$ cat src/rtl/weight_pkg.sv
// Shared types and defaults for the weight loader: FSM encoding, kernel sizing
// and a one-hot helper for the write-enable bank.
package weight_pkg;

    typedef enum logic [1:0] {
        IDLE = 2'd0,
        LOAD = 2'd1,
        DONE = 2'd2
    } wld_state_e;

    localparam int F_WIDTH_DEF = 8;
    localparam int N_REGS_DEF  = 9;   // 3x3 kernel
    localparam int MAX_REGS    = 32;  // widest enable vector the helper can build

    function automatic logic [MAX_REGS-1:0] onehot(input logic [7:0] idx);
        return MAX_REGS'(1) << idx;
    endfunction

endpackage

$ cat src/rtl/weight_loader_if.sv
// Weight stream (valid/ready) plus the shared weight bus and write enables
// toward the PE weight registers.
interface weight_loader_if #(
    parameter int F_WIDTH = 8,
    parameter int N_REGS  = 9
);
    logic signed [F_WIDTH-1:0] s_weight;
    logic                      s_valid;
    logic                      s_ready;
    logic signed [F_WIDTH-1:0] f_weight;
    logic [N_REGS-1:0]         wreg_wr_en;

    // loader side
    modport slave (
        input  s_weight, s_valid,
        output s_ready, f_weight, wreg_wr_en
    );

    // buffer/controller + register-bank side
    modport master (
        output s_weight, s_valid,
        input  s_ready, f_weight, wreg_wr_en
    );
endinterface

$ cat src/rtl/weight_loader.sv
// Loads one kernel of signed weights per start command into a bank of weight
// registers via a shared bus and one-hot write enables.
module weight_loader
    import weight_pkg::*;
#(
    parameter  int F_WIDTH = F_WIDTH_DEF,
    parameter  int N_REGS  = N_REGS_DEF,
    localparam int CNT_W   = $clog2(N_REGS + 1)
) (
    input  logic             clk_i,
    input  logic             wld_rst_i,
    input  logic             start_i,
    input  logic [CNT_W-1:0] num_weights_i,
    input  logic             abort_i,
    output logic             busy_o,
    output logic             done_o,
    weight_loader_if.slave   bus
);

    wld_state_e       state, state_n;
    logic [CNT_W-1:0] idx, num_q, num_sat;
    logic             accept, last_beat;

    assign num_sat   = (num_weights_i > CNT_W'(N_REGS)) ? CNT_W'(N_REGS) : num_weights_i;
    assign accept    = bus.s_valid & bus.s_ready;
    assign last_beat = (idx == num_q - CNT_W'(1));

    always_ff @(posedge clk_i or posedge wld_rst_i) begin
        if (wld_rst_i) state <= IDLE;
        else           state <= state_n;
    end

    // abort wins over the last-beat transition
    always_comb begin
        state_n = state;
        case (state)
            IDLE: if (start_i) state_n = (num_sat == '0) ? DONE : LOAD;
            LOAD: begin
                if (abort_i)                  state_n = IDLE;
                else if (accept && last_beat) state_n = DONE;
            end
            DONE:    state_n = IDLE;
            default: state_n = IDLE;
        endcase
    end

    always_comb begin
        bus.s_ready = (state == LOAD);
        busy_o      = (state == LOAD);
        done_o      = (state == DONE);
    end

    // f_weight holds between beats; enables are single-cycle pulses
    always_ff @(posedge clk_i or posedge wld_rst_i) begin
        if (wld_rst_i) begin
            idx            <= '0;
            num_q          <= '0;
            bus.f_weight   <= '0;
            bus.wreg_wr_en <= '0;
        end else begin
            bus.wreg_wr_en <= '0;
            case (state)
                IDLE: begin
                    if (start_i) begin
                        num_q <= num_sat;
                        idx   <= '0;
                    end
                end
                LOAD: begin
                    if (abort_i) begin
                        idx <= '0;
                    end else if (accept) begin
                        bus.f_weight   <= bus.s_weight;
                        bus.wreg_wr_en <= N_REGS'(onehot(8'(idx)));
                        idx            <= idx + CNT_W'(1);
                    end
                end
                default: ;
            endcase
        end
    end

endmodule

$ cat src/flat_wrapper.sv
// flat-port wrapper written by rule: the top's interface ports become plain ports
module weight_loader_flat import weight_pkg::*;
#(
    parameter  int F_WIDTH = F_WIDTH_DEF,
    parameter  int N_REGS  = N_REGS_DEF,
    localparam int CNT_W   = $clog2(N_REGS + 1)
)
  (clk_i, wld_rst_i, start_i, num_weights_i, abort_i, busy_o, done_o, bus_s_weight, bus_s_valid, bus_s_ready, bus_f_weight, bus_wreg_wr_en);
  weight_loader_if #(.F_WIDTH(F_WIDTH), .N_REGS(N_REGS)) bus_i ();
  input  logic clk_i;
  input  logic wld_rst_i;
  input  logic start_i;
  input  logic [CNT_W-1:0] num_weights_i;
  input  logic abort_i;
  output logic busy_o;
  output logic done_o;
  input wire logic [$bits(bus_i.s_weight)-1:0] bus_s_weight;
  input wire logic [$bits(bus_i.s_valid)-1:0] bus_s_valid;
  output wire logic [$bits(bus_i.s_ready)-1:0] bus_s_ready;
  output wire logic [$bits(bus_i.f_weight)-1:0] bus_f_weight;
  output wire logic [$bits(bus_i.wreg_wr_en)-1:0] bus_wreg_wr_en;
  assign bus_i.s_weight = bus_s_weight;
  assign bus_i.s_valid = bus_s_valid;
  assign bus_s_ready = bus_i.s_ready;
  assign bus_f_weight = bus_i.f_weight;
  assign bus_wreg_wr_en = bus_i.wreg_wr_en;
  weight_loader #(.F_WIDTH(F_WIDTH), .N_REGS(N_REGS)) u_core (.clk_i(clk_i), .wld_rst_i(wld_rst_i), .start_i(start_i), .num_weights_i(num_weights_i), .abort_i(abort_i), .busy_o(busy_o), .done_o(done_o), .bus(bus_i));
endmodule
$ cat config.mk
export PLATFORM = ihp-sg13g2
export DESIGN_NAME = weight_loader_flat
export DESIGN_NICKNAME = d
export VERILOG_FILES = /design/src/rtl/weight_pkg.sv /design/src/rtl/weight_loader_if.sv /design/src/rtl/weight_loader.sv /design/src/flat_wrapper.sv
export SDC_FILE = /design/constraint.sdc
export NUM_CORES = 1
export LEC_CHECK = 0
export CORE_UTILIZATION = 51
export DETAILED_ROUTE_END_ITERATION = 6
export DONT_BUFFER_PORTS = 1
export MAX_ROUTING_LAYER = Metal4
export PLACE_DENSITY = 0.69
export SYNTH_ARGS = -nofsm -noshare
export SYNTH_HDL_FRONTEND = slang
export SYNTH_SLANG_ARGS = --single-unit
$ cat constraint.sdc
create_clock -name clk_i -period 1.1 [get_ports clk_i]
set_clock_uncertainty 0.1 [all_clocks]
set_input_delay 0.055 -clock clk_i [delete_from_list [all_inputs] [get_ports clk_i]]
set_output_delay 0.055 -clock clk_i [all_outputs]
set_load 0.05 [all_outputs]
* Yosys cells after proc, flatten, opt, wreduce, memory -nomap -nowiden
Index checks and enable logic that the tools add are counted.
** Cells by class
- Multiplexer cells :: 13
- Shifts and indexed selects :: 1
- $add $sub $neg :: 2
- Order comparisons :: 1
- Bitwise operators :: 2
- Eq/ne operators :: 6
- Reduce and logical (&&, ||, !) cells :: 8
** Operators with widths (count)
- 2-to-1 mux 9 bit :: 3
- 2-to-1 mux 4 bit :: 4
- << shifter 1 x 4 -> 9 bit, first input constant :: 1
- 2-to-1 mux 2 bit :: 4
- case mux 4 bit (2 select lines) :: 1
- inequality test 3 bit, second input constant :: 2
- AND reduction 3 bit :: 2
- adder 4 x 1 -> 4 bit, second input constant :: 1
- equality test 4 bit :: 1
- > comparator 4 bit, second input constant :: 1
- zero test 4 bit :: 1
- case mux 2 bit (2 select lines) :: 1
- AND reduction 2 bit :: 2
- subtractor 4 x 1 -> 4 bit, second input constant :: 1
- equality test 2 x 1 -> 1 bit, second input constant :: 1
- equality test 2 bit, second input constant :: 1
- zero test 2 bit :: 1
- inequality test 2 bit, second input constant :: 1
- nonzero test 2 bit :: 1
- bitwise AND 1 bit :: 1
- logical AND 1 bit :: 1
- NOT 1 bit :: 1
** Word-level totals
- Output and inout bits :: 20
- Bits in registers :: 27
- Logic and storage cells :: 38
- Input port bits :: 17

* Longest topological paths before layout
- Depth in word-level cells :: 6
- Mapped depth :: 6
- Mapped depth without buffers :: 5

* Least setup slack after synthesis
OpenSTA, ideal clock, no wires.
- Path type :: reg2reg
- Start :: register u_core.idx[3]
- End :: register u_core.state[1]
- Period minus slack after synthesis :: 0.985 ns
- Slack :: 0.115 ns
- Setup time :: 0.119 ns
- Path buffers :: 0
- Cell stages (with the launch flop) :: 5
- Arrival :: 0.766 ns
- Data required time :: 0.881 ns
- Cell sequence :: dfrbpq_1 > xor2_1 > mux2_1 > a21o_1 > a21o_1
** On the way
- Cells in the longest elaborated chain, start to end :: 4
** RTL lines
- start: declaration :: line weight_loader.sv:21 : logic [CNT_W-1:0] idx, num_q, num_sat;
- start signal: assignment :: line weight_loader.sv:75 : idx <= idx + CNT_W'(1);
- equality test 4 bit :: line weight_loader.sv:26 : assign last_beat = (idx == num_q - CNT_W'(1));
- logical AND 1 bit :: line weight_loader.sv:40 : else if (accept && last_beat) state_n = DONE;
- inequality test 3 bit (no line)
- AND reduction 2 bit (no line)
- end signal: assignment :: line weight_loader.sv:30 : else state <= state_n;
- end: declaration :: line weight_loader.sv:20 : wld_state_e state, state_n;
No other way between the ends.
A chain may end at the register's enable or synchronous reset.

* Worst setup path in the final report
- Start :: register u_core.state[1]
- End :: register u_core.bus.f_weight[1] (netlist name)
** On the way
- Cells in the longest elaborated chain, start to end :: 3
** RTL lines
- equality test 2 x 1 -> 1 bit * :: line weight_loader.sv:48, weight_loader.sv:62
- bitwise AND 1 bit :: line weight_loader.sv:25 : assign accept = bus.s_valid & bus.s_ready;
- AND reduction 3 bit (no line) *
Mark *: on every way between the ends. The rest lies on a longest branch, timed or not.

==> out/qor.txt <==
# Taps: 0
Gr usage total: 7.537%
Die area: 10260 µm²
Starting Density: 53.03%
DRT Pass-1 Iters: 4
Clk Latency, worst-skew pair: 210 ps
Cell Area, Synth: 2241 µm²
Syn Area/Cell: 20.37 µm²
Final hold slack: 53.33 ps
Max rail drop VDD: 9483 µV
H-tree levels: 2
Number of synthesis warnings: 1
CTS max path bufs: 2
Metal2 usage: 15.64%
Measured slew at the worst slew-check pin: 234.3 ps
CTS buffer count: 5
#FFs+latches synth: 27
Grt ovf: 0
Leading cell types by total area after synthesis: dfrbpq_1 59%, mux2_1 8.9%, o21ai_1 4.9%, nor2b_1 3.2%, nor4_1 2.9%
Post-route setup TNS: 0 ps
Yosys top cell area share: 59.03%
Vias in the first global route: 935
Final core occ: 64.19%
Critical setup path kind: reg2reg
WL per Instance: 25.08 µm
Clk slew on worst S/H paths: 80 ps
IO Count: 37
Detailed placement HPWL: 2794 µm
RSZ-0062 raised after global routing: no
Critical Path RT: 1090 ps
Die width: 101.3 µm
Maximum capacitance violations: 0
Slew Limit Headroom: 90.66%
Post-Syn Nets: 127
HP Class: in2reg
Initial antenna violation count: 0
Final wirelength: 3787 µm
Most frequent cells in the layout: 27 x dfrbpq_1, 19 x buf_1, 18 x dlygate4sd3_1
N_diodes: 0
Drt first-iter violations: 45
PD cells: 1100 nW/µm²
Vias: 911
Area grow syn2layout: 21.05%
Final Max Slew Viols: 0
WP data arrival: 1020 ps
Detailed-route DRC error count: 0
Yosys top cell by area: dfrbpq_1
Largest net degree at the start of global routing: 9
CTS sink count: 27
Worst Setup End Kind: register
Metal4 Use GR: 0%
DP Area: 2330 µm²
Global route hottest layer: Metal2
Routed vias/inst: 6.033
Final Hold Fails: 0
Max Freq: 0.9726 GHz
Post-synth cell types: 25
Leak: 0.1132 µW
Final setup viols: 0
Post-synthesis sequential area ratio: 59.03%
Most common cell after layout, fill and taps aside: dfrbpq_1
CP max FO: 8
Startpoint types: register
Total core area: 4226 µm²
Run status: completed
Finished Cell Area: 2713 µm²
Layout Nets: 169
Max-fanout violation count: 0
ANT nets after route: 0
# rows: 17
Die height: 101.3 µm
Share of cells above drive strength 1: 9.934%
CTS tree: built
Post-layout min period: 1028 ps
Tcrit/Tclk final: 93.47%
Metal3 GRT Util: 7.121%
GP Congestion: 0.6283
Clock root cell: buf_2
Synth Instances: 110
Port Buffers: 0
Global-route wire length before repair: 6105 µm
==> where the power goes <==
group,switching (µW),internal [µW],total [µW]
clock network,187,94.2,281
registers,121,1650,1780
logic,575,352,927
total,884,2100,2980
==> cells by family after synthesis <==
group | count (synthesis) | synth area share, %
flip-flops | 27 | 59.03
buffers and inverters | 8 | 3.644
multiplexers | 11 | 8.907
XOR/XNOR | 2 | 1.296
AO/OA/AOI/OAI | 16 | 7.043
AND/OR/NAND/NOR | 46 | 20.08
==> worst max-delay path: stages, from the launching register on <==
cell and delay (ps):
dfrbpq_1 220, nand2b_2 150, inv_4 50, nand2_2 80, buf_2 160, mux2_1 150
==> synth_stat cells <==
| master | instances |
|---|---|
| a21o_1 | 3 |
| a22oi_1 | 1 |
| and2_1 | 1 |
| and3_1 | 3 |
| buf_1 | 1 |
| buf_2 | 1 |
| buf_4 | 3 |
| dfrbpq_1 | 27 |
| inv_1 | 2 |
| inv_4 | 1 |
| mux2_1 | 11 |
| nand2_1 | 6 |
| nand2_2 | 2 |
| nand2b_1 | 6 |
| nand2b_2 | 1 |
| nand3_1 | 1 |
| nand3b_1 | 1 |
| nor2_1 | 2 |
| nor2b_1 | 8 |
| nor3_1 | 7 |
| nor4_1 | 6 |
| nor4_2 | 1 |
| o21ai_1 | 12 |
| or2_1 | 1 |
| xor2_1 | 2 |
==> worst paths after layout <==
path	start	to	slack, ps	cells past startpoint
min in group asynchronous	wld_rst_i	u_core.bus.f_weight[3]$_DFFE_PP0P_	390	2
worst min register to register	u_core.num_q[2]$_DFFE_PP0P_	u_core.num_q[2]$_DFFE_PP0P_	210	2
max in group asynchronous	wld_rst_i	u_core.bus.f_weight[6]$_DFFE_PP0P_	220	3
worst max-delay path	u_core.state[1]$_DFFE_PP0P_	u_core.bus.f_weight[1]$_DFFE_PP0P_	70	5
worst max register to register	u_core.state[1]$_DFFE_PP0P_	u_core.bus.f_weight[1]$_DFFE_PP0P_	70	5
worst min-delay path	start_i	u_core.idx[0]$_DFFE_PP0P_	50	4
==> cell type report <==
cell class                      count  area [µm²]
Multi-Input combinational cell     75       858.2
Fill cell                         203        1513
Sequential cell                    27        1323
Inverter                            3       21.77
Clock buffer                        5       45.36
Timing Repair Buffer               40       459.0
Clock inverter                      1       5.443
==> per-stage QoR <==
stage               total power [µW]  setup slack, ps  std cells
floorplan                       2495            115.3        110
global placement                2653            111.6        125
detailed placement              2682            67.73        125
CTS                             2995            42.81        150
global route                    3119            21.61        151
finish                          2984            71.78        151
==> registers in the layout (all words and copies together), names as in the netlist <==
name,count
u_core.bus.wreg_wr_en,9
u_core.bus.f_weight,8
u_core.idx,4
u_core.num_q,4
u_core.state,2
==> timing repair <==
| item | 4_1_cts | 5_1_grt |
|---|---|---|
| hold buffers | 17 | 1 |
| gates resized for setup | 1 | 2 |
| setup buffers | 2 | 0 |
| setup endpoints to repair | 1 | 2 |
| endpoints found under the hold margin | 17 | 4 |
==> routing by layer <==
metal	vias up	share of wire (%)	routed length (µm)
Metal5	-	0	0
Metal4	0	0.40	15
Metal3	8	37	1387
Metal2	417	63	2384
Metal1	486	-	-
Power figures use the tool's default switching activity.
